===== src/rtl/mac_rx_pkg.sv =====
// Shared types for the MAC receive read controller: FSM states, descriptor layout
// and word size. Descriptor address is carried as 16 bits; the top uses ADDR_W of them.
package mac_rx_pkg;

  localparam int BYTES_PER_WORD = 4;

  typedef enum logic [1:0] {
    IDLE,
    REQ,
    DATA,
    DROP
  } rx_state_e;

  typedef struct packed {
    logic [15:0] addr;
    logic [15:0] len;
  } rx_desc_t;

endpackage


===== src/rtl/mac_rx_desc_fifo.sv =====
// Descriptor FIFO with a registered head: an entry pushed at one edge becomes
// visible on valid_o one edge later. DEPTH counts all entries, head included.
module mac_rx_desc_fifo
  import mac_rx_pkg::*;
#(
  parameter int DEPTH = 8
) (
  input  logic     clk_i,
  input  logic     rst_n_i,
  input  logic     push_i,
  input  rx_desc_t push_data_i,
  input  logic     pop_i,
  output logic     valid_o,
  output rx_desc_t data_o,
  output logic     full_o,
  output logic     empty_o
);

  localparam int PTR_W = (DEPTH > 1) ? $clog2(DEPTH) : 1;
  localparam logic [PTR_W:0] DEPTH_C = (PTR_W + 1)'(DEPTH);

  rx_desc_t         mem_q [DEPTH];
  logic [PTR_W-1:0] wr_ptr_q;
  logic [PTR_W-1:0] rd_ptr_q;
  logic [PTR_W:0]   mem_cnt_q;
  logic [PTR_W:0]   total;
  logic             valid_q;
  rx_desc_t         data_q;
  logic             pop;
  logic             push_ok;
  logic             load;

  assign pop     = pop_i & valid_q;
  assign total   = mem_cnt_q + {{PTR_W{1'b0}}, valid_q};
  assign full_o  = (total == DEPTH_C);
  assign empty_o = (total == '0);
  // A pop at the same edge frees the slot a full FIFO needs for the push.
  assign push_ok = push_i & (~full_o | pop);
  assign load    = (~valid_q | pop) & (mem_cnt_q != '0);
  assign valid_o = valid_q;
  assign data_o  = data_q;

  always_ff @(posedge clk_i) begin
    if (push_ok) begin
      mem_q[wr_ptr_q] <= push_data_i;
    end
  end

  always_ff @(posedge clk_i or negedge rst_n_i) begin
    if (!rst_n_i) begin
      wr_ptr_q  <= '0;
      rd_ptr_q  <= '0;
      mem_cnt_q <= '0;
      valid_q   <= 1'b0;
      data_q    <= '0;
    end else begin
      if (push_ok) begin
        wr_ptr_q <= wr_ptr_q + PTR_W'(1);
      end
      if (load) begin
        rd_ptr_q <= rd_ptr_q + PTR_W'(1);
        data_q   <= mem_q[rd_ptr_q];
        valid_q  <= 1'b1;
      end else if (pop) begin
        valid_q <= 1'b0;
      end
      mem_cnt_q <= mem_cnt_q + {{PTR_W{1'b0}}, push_ok} - {{PTR_W{1'b0}}, load};
    end
  end

endmodule


===== src/rtl/mac_rx_read_ctrl.sv =====
// Pulls frames from the tri-mode MAC client into the packet RAM ring and queues
// one descriptor per good frame. Define MAC_RX_STATS_EN for packet/byte/drop counters.
module mac_rx_read_ctrl
  import mac_rx_pkg::*;
#(
  parameter int ADDR_W        = 12,
  parameter int MAX_PKT_WORDS = 512,
  parameter int DESC_DEPTH    = 8
) (
  input  logic              mac_clk_i,
  input  logic              mac_rst_n_i,
  input  logic [31:0]       mac_rxd_i,
  input  logic [1:0]        mac_ben_i,
  input  logic              mac_rxda_i,
  input  logic              mac_rxsop_i,
  input  logic              mac_rxeop_i,
  input  logic              mac_rxdv_i,
  output logic              mac_rxrqrd_o,
  input  logic              enable_i,
  output logic              buf_we_o,
  output logic [ADDR_W-1:0] buf_waddr_o,
  output logic [31:0]       buf_wdata_o,
  input  logic [ADDR_W:0]   buf_rd_ptr_i,
  output logic              desc_valid_o,
  input  logic              desc_ready_i,
  output logic [ADDR_W-1:0] desc_addr_o,
  output logic [15:0]       desc_len_o
`ifdef MAC_RX_STATS_EN
  ,
  output logic [31:0]       stat_pkt_cnt_o,
  output logic [31:0]       stat_byte_cnt_o,
  output logic [15:0]       stat_drop_cnt_o
`endif
);

  localparam int CNT_W = $clog2(MAX_PKT_WORDS + 1);
  localparam logic [ADDR_W:0] RING_WORDS = (ADDR_W + 1)'(2 ** ADDR_W);
  localparam logic [ADDR_W:0] MAX_WORDS  = (ADDR_W + 1)'(MAX_PKT_WORDS);
  localparam logic [CNT_W-1:0] MAX_CNT   = CNT_W'(MAX_PKT_WORDS);

  rx_state_e         state_q, state_d;
  logic [ADDR_W:0]   wr_ptr_q, wr_ptr_d;
  logic [ADDR_W:0]   start_ptr_q, start_ptr_d;
  logic [CNT_W-1:0]  word_cnt_q, word_cnt_d;
  logic              rqrd_q, rqrd_d;
  logic              we_q, we_d;
  logic [ADDR_W-1:0] waddr_q, waddr_d;
  logic [31:0]       wdata_q, wdata_d;

  logic [ADDR_W:0]   used;
  logic [ADDR_W:0]   free;
  logic [ADDR_W:0]   capture_base;
  logic              can_start;
  logic              push;
  rx_desc_t          push_desc;
  logic              drop_evt;
  logic              fifo_full;
  logic              fifo_empty;
  rx_desc_t          fifo_head;
  logic              unused_ok;

  assign used      = wr_ptr_q - buf_rd_ptr_i;
  assign free      = RING_WORDS - used;
  assign can_start = enable_i & mac_rxda_i & (free >= MAX_WORDS) & ~fifo_full;
  // A SOP seen mid-frame restarts capture at the aborted frame's start.
  assign capture_base = (state_q == DATA) ? start_ptr_q : wr_ptr_q;

  always_comb begin
    state_d     = state_q;
    wr_ptr_d    = wr_ptr_q;
    start_ptr_d = start_ptr_q;
    word_cnt_d  = word_cnt_q;
    we_d        = 1'b0;
    waddr_d     = waddr_q;
    wdata_d     = wdata_q;
    push        = 1'b0;
    push_desc   = '0;
    drop_evt    = 1'b0;

    case (state_q)
      IDLE: begin
        if (can_start) begin
          state_d = REQ;
        end
      end
      REQ, DATA: begin
        if (mac_rxdv_i && mac_rxsop_i) begin
          we_d        = 1'b1;
          waddr_d     = capture_base[ADDR_W-1:0];
          wdata_d     = mac_rxd_i;
          wr_ptr_d    = capture_base + (ADDR_W + 1)'(1);
          start_ptr_d = capture_base;
          word_cnt_d  = CNT_W'(1);
          drop_evt    = (state_q == DATA);
          if (mac_rxeop_i) begin
            push           = 1'b1;
            push_desc.addr = 16'(capture_base[ADDR_W-1:0]);
            push_desc.len  = 16'(mac_ben_i) + 16'd1;
            state_d        = IDLE;
          end else begin
            state_d = DATA;
          end
        end else if (mac_rxdv_i && (state_q == DATA)) begin
          if (word_cnt_q == MAX_CNT) begin
            wr_ptr_d = start_ptr_q;
            drop_evt = 1'b1;
            // An oversize word that is also EOP has nothing left to drain.
            state_d  = mac_rxeop_i ? IDLE : DROP;
          end else begin
            we_d       = 1'b1;
            waddr_d    = wr_ptr_q[ADDR_W-1:0];
            wdata_d    = mac_rxd_i;
            wr_ptr_d   = wr_ptr_q + (ADDR_W + 1)'(1);
            word_cnt_d = word_cnt_q + CNT_W'(1);
            if (mac_rxeop_i) begin
              push           = 1'b1;
              push_desc.addr = 16'(start_ptr_q[ADDR_W-1:0]);
              push_desc.len  = 16'(word_cnt_q) * 16'(BYTES_PER_WORD)
                             + 16'(mac_ben_i) + 16'd1;
              state_d        = IDLE;
            end
          end
        end
      end
      DROP: begin
        if (mac_rxdv_i && mac_rxeop_i) begin
          state_d = IDLE;
        end
      end
      default: state_d = IDLE;
    endcase

    rqrd_d = (state_d != IDLE);
  end

  always_ff @(posedge mac_clk_i or negedge mac_rst_n_i) begin
    if (!mac_rst_n_i) begin
      state_q     <= IDLE;
      wr_ptr_q    <= '0;
      start_ptr_q <= '0;
      word_cnt_q  <= '0;
      rqrd_q      <= 1'b0;
      we_q        <= 1'b0;
      waddr_q     <= '0;
      wdata_q     <= '0;
    end else begin
      state_q     <= state_d;
      wr_ptr_q    <= wr_ptr_d;
      start_ptr_q <= start_ptr_d;
      word_cnt_q  <= word_cnt_d;
      rqrd_q      <= rqrd_d;
      we_q        <= we_d;
      waddr_q     <= waddr_d;
      wdata_q     <= wdata_d;
    end
  end

  mac_rx_desc_fifo #(
    .DEPTH(DESC_DEPTH)
  ) u_desc_fifo (
    .clk_i      (mac_clk_i),
    .rst_n_i    (mac_rst_n_i),
    .push_i     (push),
    .push_data_i(push_desc),
    .pop_i      (desc_ready_i),
    .valid_o    (desc_valid_o),
    .data_o     (fifo_head),
    .full_o     (fifo_full),
    .empty_o    (fifo_empty)
  );

  assign mac_rxrqrd_o = rqrd_q;
  assign buf_we_o     = we_q;
  assign buf_waddr_o  = waddr_q;
  assign buf_wdata_o  = wdata_q;
  assign desc_addr_o  = fifo_head.addr[ADDR_W-1:0];
  assign desc_len_o   = fifo_head.len;
  assign unused_ok    = &{1'b0, fifo_empty, fifo_head};

`ifdef MAC_RX_STATS_EN
  logic [31:0] pkt_cnt_q;
  logic [31:0] byte_cnt_q;
  logic [15:0] drop_cnt_q;
  logic [32:0] byte_sum;

  assign byte_sum = {1'b0, byte_cnt_q} + {17'd0, push_desc.len};

  always_ff @(posedge mac_clk_i or negedge mac_rst_n_i) begin
    if (!mac_rst_n_i) begin
      pkt_cnt_q  <= '0;
      byte_cnt_q <= '0;
      drop_cnt_q <= '0;
    end else begin
      if (push && (pkt_cnt_q != '1)) begin
        pkt_cnt_q <= pkt_cnt_q + 32'd1;
      end
      if (push) begin
        byte_cnt_q <= byte_sum[32] ? '1 : byte_sum[31:0];
      end
      if (drop_evt && (drop_cnt_q != '1)) begin
        drop_cnt_q <= drop_cnt_q + 16'd1;
      end
    end
  end

  assign stat_pkt_cnt_o  = pkt_cnt_q;
  assign stat_byte_cnt_o = byte_cnt_q;
  assign stat_drop_cnt_o = drop_cnt_q;
`endif

endmodule


===== config.mk =====
export PLATFORM = asap7
export DESIGN_NAME = mac_rx_read_ctrl
export DESIGN_NICKNAME = d
export VERILOG_FILES = /design/src/rtl/mac_rx_pkg.sv /design/src/rtl/mac_rx_desc_fifo.sv /design/src/rtl/mac_rx_read_ctrl.sv
export SDC_FILE = /design/constraint.sdc
export NUM_CORES = 1
export LEC_CHECK = 0
export BUFFER_PORTS_ARGS = -buffer_cell BUFx2_ASAP7_75t_R
export CAP_MARGIN = 5
export CORE_MARGIN = 1
export CORE_UTILIZATION = 40
export CORNER = TC
export DETAILED_ROUTE_END_ITERATION = 8
export REMOVE_ABC_BUFFERS = 1
export SLEW_MARGIN = 20
export SYNTH_ARGS = -nofsm -noshare
export SYNTH_HDL_FRONTEND = slang
export SYNTH_SLANG_ARGS = --single-unit
export TNS_END_PERCENT = 100

===== constraint.sdc =====
# times in ps, capacitances in fF
create_clock -name mac_clk_i -period 760 [get_ports mac_clk_i]
set_input_delay 76 -clock mac_clk_i [delete_from_list [all_inputs] [get_ports mac_clk_i]]
set_output_delay 76 -clock mac_clk_i [all_outputs]
set_load 5 [all_outputs]

==> key figures, run 1 <==
Layout
  • Multi-input logic area: 118 sq um
  • Final net count: 2080
  • # diodes: 0
  • Fraction of layout cells with a size suffix above 1: 24.9%
  • Final core utilization: 43.8%
  • Fin cells: 2215
  • Most common cell after layout, fill and taps aside: AO21x1
  • Most frequent cells in the layout: AO21x1, INVx1, DFFHQNx1
  • Seq. cell area: 104 sq um
  • Area growth, synth to finish: 7.86%
  • Fillers: a little under 3k

Timing
  • Clock Skew: 11.6 ps
  • Final Hold Vio Count: 0
  • F_max: 1600 MHz
  • Final Max Tran Viols: 0
  • Worst-Margin Slew: roughly 200 ps
  • RSZ-0062 raised after global routing: false
  • Post-route setup slack: between 100 and 150 ps
  • Tmin final: about 630 ps
  • Final worst path period share: about 80%
  • Slew HR: 36.1%
  • # setup viols final: 0

Setup path
  • CP endpoint kind: register
  • Worst Path Buf+Inv: 2
  • Crit path cell chain: XOR2x2 -> NAND2x2 -> AND2x4 -> AO21x1 -> INVx4 -> NAND2x1 -> OR3x1 -> OR4x1 -> BUFx6f -> NAND2x1 -> OA21x2
  • Worst stage delay on the critical path: 91 ps
  • Critical-path maximum fanout: 38
  • Kind of critical path: register to register
  • Required @ worst endpoint: 833 ps
  • Worst EP arrival: around 700 ps
  • CP startpoint kind: register
  • Most frequent CP cell: NAND2x1
  • R2r startpoint: state_q[1]
  • Flop2flop setup slack: 135 ps
  • Delay-heaviest family, CP: simple AND/OR/NAND/NOR gates
  • Worst path slowest cell: DFFASRHQNx1
  • Reg2reg end: u_desc_fifo.mem_q[0][4]
  • R2R cell count: 11

Place
  • Placer Congestion: 0.572
  • Post-DP HPWL: about 3300 um
  • Placed Instances: around 2.2k
  • PortBufs: roughly 130
  • Pre-CTS WS: 133 ps

Floorplanning
  • Die area: 708 sq um
  • Core area: 597 sq um
  • Initial core utilization: 40.6%
  • I/O pins: 130
  • Die height: about 27 um
  • Die width: 26.6 um
  • # rows: 90

Route
  • Drt first pass iters: 4
  • Antenna Nets Post-Route: 0
  • WL M4: 346 um
  • Routed wl M3: 2400 um
  • Via density: 7.35
  • Starting DRC count in detailed routing: 378
  • Drt total wl: 4990 um
  • Total vias in the final route: around 16k
  • WL/cell: 2.25 um
  • Drt drc: 0
  • M2 Wirelength: 2130 um

Job
  • Max-cap violations: 0

Clock tree
  • CTS tree: built
  • CTS H-tree depth: 1
  • Root Driver: BUFx8
  • Clock Path Buffers: 3
  • Clock sink count: 320
  • Clock transition at the registers of the reported paths: 19 ps
  • Postcts setup bufs: 0
  • CTS resizes: 0
  • Post-cts hold buffer count: 0
  • Inserted Clock Buffers: 19
  • Worst-skew pair later-pin latency: around 90 ps

Logic synthesis
  • Yosys warnings: 1
  • Synthesized cell area: about 240 sq um
  • Flop and latch count out of synthesis: 320
  • Synth Instances: 1872
  • Sequential fraction of the synthesis area: a little over two fifths
  • Syn avg cell area: 0.129 sq um
  • Netlist cell types: 43
  • Share of synthesized flip-flops with an asynchronous set or reset: 37.5%
  • Ys flop type: DFFHQNx1

Outcome
  • Status: finished clean

Global route
  • Busiest grt layer: M2
  • M3 Usage GRT: 16.8%
  • First-pass GRT wire length: 7730 um
  • Largest net degree at the start of global routing: between 150 and 200
  • Grt ovf: 0
  • Vias in the first global route: 14.5k
  • GRT Util Overall: 8.32%
  • M2 Usage GRT: 20.7%
  • M4 Use GR: 1.67%

Power and ir drop
  • Total power: 2.80 mW
  • Power Density: 10700 nW/um^2
  • Peak supply drop: approximately 2.4 mV
  • Leakage power: between 150 and 200 nW

Hold path
  • HP Start: mac_rxd_i[24]
  • Hold Path End: buf_wdata_o[24]
  • Hold depth: 2
  • HP Class: primary input to register
[power by group]
part / switching, mW / total, mW / internal, mW
clock network: 0.174 / 0.362 / 0.187
registers: 0.211 / 1.12 / 0.908
logic: 0.637 / 1.32 / 0.685
total: 1.02 / 2.80 / 1.78
[cell families (layout without fill, tap and decap cells)]
kind of cell | count (synthesis) | after routing | share of synthesized area (%)
xor gates and xnor gates | 49 | 49 | 3.24
buffers and inverters | 346 | 388 | 8.34
adders and majority gates | 3 | 3 | 0.192
other | 2 | 123 | 0.0361
AOI/OAI and AO/OA | 523 | 523 | 22.2
and+or+nand+nor | 629 | 629 | 23.2
DFF | 320 | 320 | 42.8
[worst max-delay path by stage]
stage / slack, ps / depth (start not counted) / start / to
6_report: 135 / 11 / state_q[1] / u_desc_fifo.mem_q[0][4]
5_1_grt: 113 / 12 / state_q[1] / u_desc_fifo.mem_q[7][11]
4_1_cts: 143 / 12 / state_q[1] / u_desc_fifo.mem_q[7][7]
3_5_place_dp: 133 / 12 / mac_rxsop_i / u_desc_fifo.mem_q[0][4]
3_3_place_gp: 143 / 12 / mac_rxsop_i / u_desc_fifo.mem_q[0][11]
2_1_floorplan: -134 / 4 / u_desc_fifo.rd_ptr_q[0] / u_desc_fifo.data_o[24]
[synth_stat cells, drive strengths merged, types with 25 or more instances]
| master | n | area [sq um] |
|---|---|---|
| AND2 | 48 | 4.26 |
| INV | 205 | 9.01 |
| OA211 | 129 | 15.0 |
| OR3 | 79 | 6.93 |
| AND3 | 67 | 5.86 |
| AOI21 | 34 | 3.97 |
| XNOR2 | 25 | 4.01 |
| DFFHQN | 200 | 58.3 |
| AO21 | 246 | 21.5 |
| BUF | 141 | 11.2 |
| NAND2 | 191 | 16.8 |
| OA21 | 72 | 7.35 |
| NOR2 | 199 | 17.5 |
| DFFASRHQN | 120 | 45.5 |
[state kept, by name (all words and copies together) (netlist names)]
register	cells
buf_waddr_o	12
state_q	2
buf_wdata_o	32
u_desc_fifo.valid_o	1
u_desc_fifo.wr_ptr_q	3
u_desc_fifo.rd_ptr_q	3
u_desc_fifo.data_o	25
u_desc_fifo.mem_q	200
u_desc_fifo.mem_cnt_q	4
buf_we_o	1
mac_rxrqrd_o	1
wr_ptr_q	13
word_cnt_q	10
start_ptr_q	13
[area by class of cell]
| class | instances | share of cell area [%] |
|---|---|---|
| inverter | 205 | 3.45 |
| multi-input combinational | 1204 | 45.2 |
| clock buffer | 26 | 2.57 |
| clock inverter | 6 | 0.167 |
| timing repair buffer | 151 | 4.81 |
| tie | 123 | 2.06 |
| tap | 180 | 2.01 |
| sequential | 320 | 39.7 |
[metal layers]
| layer | vias up | part of all wire (%) |
|---|---|---|
| M1 | 6359 | - |
| M7 | - | 0 |
| M4 | 90 | 6.9 |
| M3 | 704 | 48 |
| M5 | 0 | 2.1 |
| M2 | 9123 | 43 |
| M6 | 0 | 0 |
[per-stage QoR]
step / hold WS, ps / area, sq um / setup TNS (ps)
final: 5.62 / 261 / 0
after global routing: 0.828 / 261 / 0
after CTS: 1.09 / 261 / 0
after detailed placement: 57.7 / 253 / 0
after global placement: 57.2 / 253 / 0
after floorplan: 54.8 / 236 / -9217
Note: power is estimated with default switching activity, not from simulation.
==> run 2, diff against run 1 <==
==> constraint.sdc (replaced) <==
# times in ps, capacitances in fF
create_clock -name mac_clk_i -period 650 [get_ports mac_clk_i]
set_input_delay 65 -clock mac_clk_i [delete_from_list [all_inputs] [get_ports mac_clk_i]]
set_output_delay 65 -clock mac_clk_i [all_outputs]
set_load 5 [all_outputs]
==> run 2 against run 1 <==
Net effect:
- sequential share of layout area down 0.32 points
- first-iteration DRC count down 2.1%
- count of clock-buffer cells in the layout did not move
- routed wire length increased by 0.76%
- total power up 17%
- critical path depth is 2 lower
- via count rose by 0.84%
- flip-flop and latch count is the same
- combinational power increased by 16%
- setup slack got worse by 49 ps
- design area is 0.81% higher
- critical endpoint is now wr_ptr_q[11]
- largest cell class unchanged
- largest power group unchanged
- highest routed layer unchanged
==> key figures, run 2 (synthesis gave the netlist of run 1 again) <==
Hold path
  • HP Class: primary input to register (unchanged)
  • Hold depth: 3 (was 2)
  • HP Start: desc_ready_i (was mac_rxd_i[24])
  • Hold Path End: u_desc_fifo.valid_o (was buf_wdata_o[24])

Layout
  • Fin cells: 2251 (was 2215)
  • Area growth, synth to finish: 8.74% (was 7.86%)
  • Seq. cell area: 104 sq um (unchanged)
  • Multi-input logic area: 118 sq um (unchanged)
  • Fillers: 3013 (was 2973)
  • Final net count: 2115 (was 2080)
  • Most frequent cells in the layout: AO21x1, INVx1, DFFHQNx1 (unchanged)
  • Fraction of layout cells with a size suffix above 1: 26.2% (was 24.9%)
  • Max FFs per register: 200 (unchanged)
  • Most common cell after layout, fill and taps aside: AO21x1 (unchanged)
  • # diodes: 0 (unchanged)
  • Final core utilization: 44.1% (was 43.8%)
  • Reg with most FFs: u_desc_fifo.mem_q (unchanged)

Power and ir drop
  • Power Density: 12400 nW/um^2 (was 10700 nW/um^2)
  • Peak supply drop: 3.59 mV (was 2.41 mV)
  • Total power: 3.27 mW (was 2.80 mW)
  • Leakage power: 196 nW (was 194 nW)

Clock tree
  • Worst-skew pair later-pin latency: 89 ps (was 90 ps)
  • Clock Path Buffers: 3 (unchanged)
  • Inserted Clock Buffers: 19 (unchanged)
  • Clock sink count: 320 (unchanged)
  • Root Driver: BUFx8 (unchanged)
  • CTS tree: built (unchanged)
  • CTS H-tree depth: 1 (unchanged)
  • CTS resizes: 0 (unchanged)
  • Clock transition at the registers of the reported paths: 17 ps (was 19 ps)

Setup path
  • R2R cell count: 9 (was 11)
  • Reg2reg end: wr_ptr_q[11] (was u_desc_fifo.mem_q[0][4])
  • Worst EP arrival: 635 ps (was 699 ps)
  • Required @ worst endpoint: 722 ps (was 833 ps)
  • Worst stage delay on the critical path: 89 ps (was 91 ps)
  • Kind of critical path: register to register (unchanged)
  • Flop2flop setup slack: 86 ps (was 135 ps)
  • R2r startpoint: state_q[1] (unchanged)
  • Most frequent CP cell: AO21x1 (was NAND2x1)
  • Crit path cell chain: INVx1 -> NAND2x1 -> AO21x1 -> OR5x1 -> OR4x1 -> OR2x2 -> XOR2x2 -> OA211x2 -> AO21x1 (was XOR2x2 -> NAND2x2 -> AND2x4 -> AO21x1 -> INVx4 -> NAND2x1 -> OR3x1 -> OR4x1 -> BUFx6f -> NAND2x1 -> OA21x2)
  • CP endpoint kind: register (unchanged)
  • Worst path slowest cell: DFFASRHQNx1 (unchanged)
  • CP startpoint kind: register (unchanged)
  • Critical-path maximum fanout: 18 (was 38)

Place
  • Post-DP HPWL: 3320 um (was 3280 um)
  • Placed Instances: 2185 (was 2181)
  • PortBufs: 126 (unchanged)
  • Placer Congestion: 0.595 (was 0.572)

Global route
  • Busiest grt layer: M2 (unchanged)
  • First-pass GRT wire length: 7850 um (was 7730 um)
  • M4 Use GR: 1.54% (was 1.67%)
  • Grt ovf: 0 (unchanged)
  • Largest net degree at the start of global routing: 117 (was 170)
  • GRT Util Overall: 8.45% (was 8.32%)
  • Vias in the first global route: 15.0k (was 14.5k)
  • M3 Usage GRT: 17.6% (was 16.8%)
  • M2 Usage GRT: 20.4% (was 20.7%)

Job
  • Max-cap violations: 0 (unchanged)

Timing
  • TNS Setup: 0 ps (unchanged)
  • Final Max Tran Viols: 0 (unchanged)
  • # setup viols final: 0 (unchanged)
  • F_max: 1770 MHz (was 1600 MHz)
  • Slew HR: 11.4% (was 36.1%)
  • RSZ-0062 raised after global routing: false (unchanged)
  • Final worst path period share: 86.7% (was 82.3%)
  • Final Hold Vio Count: 0 (unchanged)
  • Tmin final: 564 ps (was 625 ps)
  • Worst-Margin Slew: 284 ps (was 205 ps)
  • Fin Hold WS: 8.77 ps (was 5.62 ps)
  • Clock Skew: 8.89 ps (was 11.6 ps)

Floorplanning
  • Die area: 708 sq um (unchanged)
  • Die height: 26.6 um (unchanged)
  • I/O pins: 130 (unchanged)
  • Core area: 597 sq um (unchanged)
  • Die width: 26.6 um (unchanged)
  • # rows: 90 (unchanged)
  • Initial core utilization: 40.6% (unchanged)

Route
  • Drt drc: 0 (unchanged)
  • Drt first pass iters: 4 (unchanged)
  • Total vias in the final route: 16.4k (was 16.3k)
  • Via density: 7.29 (was 7.35)
  • Antenna Nets Post-Route: 0 (unchanged)
  • Starting DRC count in detailed routing: 370 (was 378)
  • WL/cell: 2.23 um (was 2.25 um)
  • Drt total wl: 5020 um (was 4990 um)

Outcome
  • Status: finished clean (unchanged)
-- run 2: changes by cell type in the layout (fill, tap and decap cells not counted), sizes merged --
| cell | change |
|---|---|
| INV | +1 |
| BUF | +35 |
-- run 2: worst max-delay path, delay by kind of cell (launching register included) --
kind,cells,cell delay [ps]
AND/OR/NAND/NOR,4,231
XOR/XNOR,1,34
flip-flops,1,89
buffers and inverters,1,81
AO/OA/AOI/OAI,3,106
-- run 2: layout make-up --
type	count	share of cell area, %
Clock buffer	26	2.58
Inverter	205	3.42
Multi-Input combinational cell	1204	44.9
Tie cell	123	2.04
Timing Repair Buffer	186	5.48
Clock inverter	7	0.232
Tap cell	180	1.99
Sequential cell	320	39.4
-- run 2: metal layers --
layer | up-vias | part of all wire [%] | routed length (um)
M7 | - | 0 | 0
M6 | 0 | 0 | 0
M5 | 0 | 2.2 | 113
M4 | 120 | 6.8 | 342
M3 | 704 | 49 | 2470
M2 | 9159 | 42 | 2100
M1 | 6430 | - | -
-- run 2: what timing repair did --
item | 4_1_cts | 5_1_grt
setup buffers | 0 | 0
hold buffers | 32 | 1
endpoints found under the hold margin | 32 | 4
-- run 2: worst max path at each step --
| stage | end | depth (start not counted) | from |
|---|---|---|---|
| after floorplan | u_desc_fifo.data_o[24] | 4 | u_desc_fifo.rd_ptr_q[0] |
| after CTS | wr_ptr_q[11] | 9 | state_q[1] |
| after detailed placement | wr_ptr_q[11] | 9 | state_q[1] |
| after global routing | u_desc_fifo.mem_q[7][5] | 12 | state_q[1] |
| final | wr_ptr_q[11] | 9 | state_q[1] |
| after global placement | wr_ptr_q[11] | 9 | state_q[1] |
-- run 2: where the power goes --
group	internal [mW]	total (mW)	switching (mW)
clock network	0.223	0.433	0.209
registers	1.06	1.31	0.247
logic	0.787	1.53	0.745
total	2.07	3.27	1.20
-- run 2: through the flow --
| step | instance area (sq um) | setup slack (ps) |
|---|---|---|
| after detailed placement | 254 | 94.0 |
| after global routing | 264 | 69.9 |
| after global placement | 254 | 97.9 |
| final | 264 | 86.2 |
| after floorplan | 236 | -244 |
| after CTS | 263 | 94.7 |
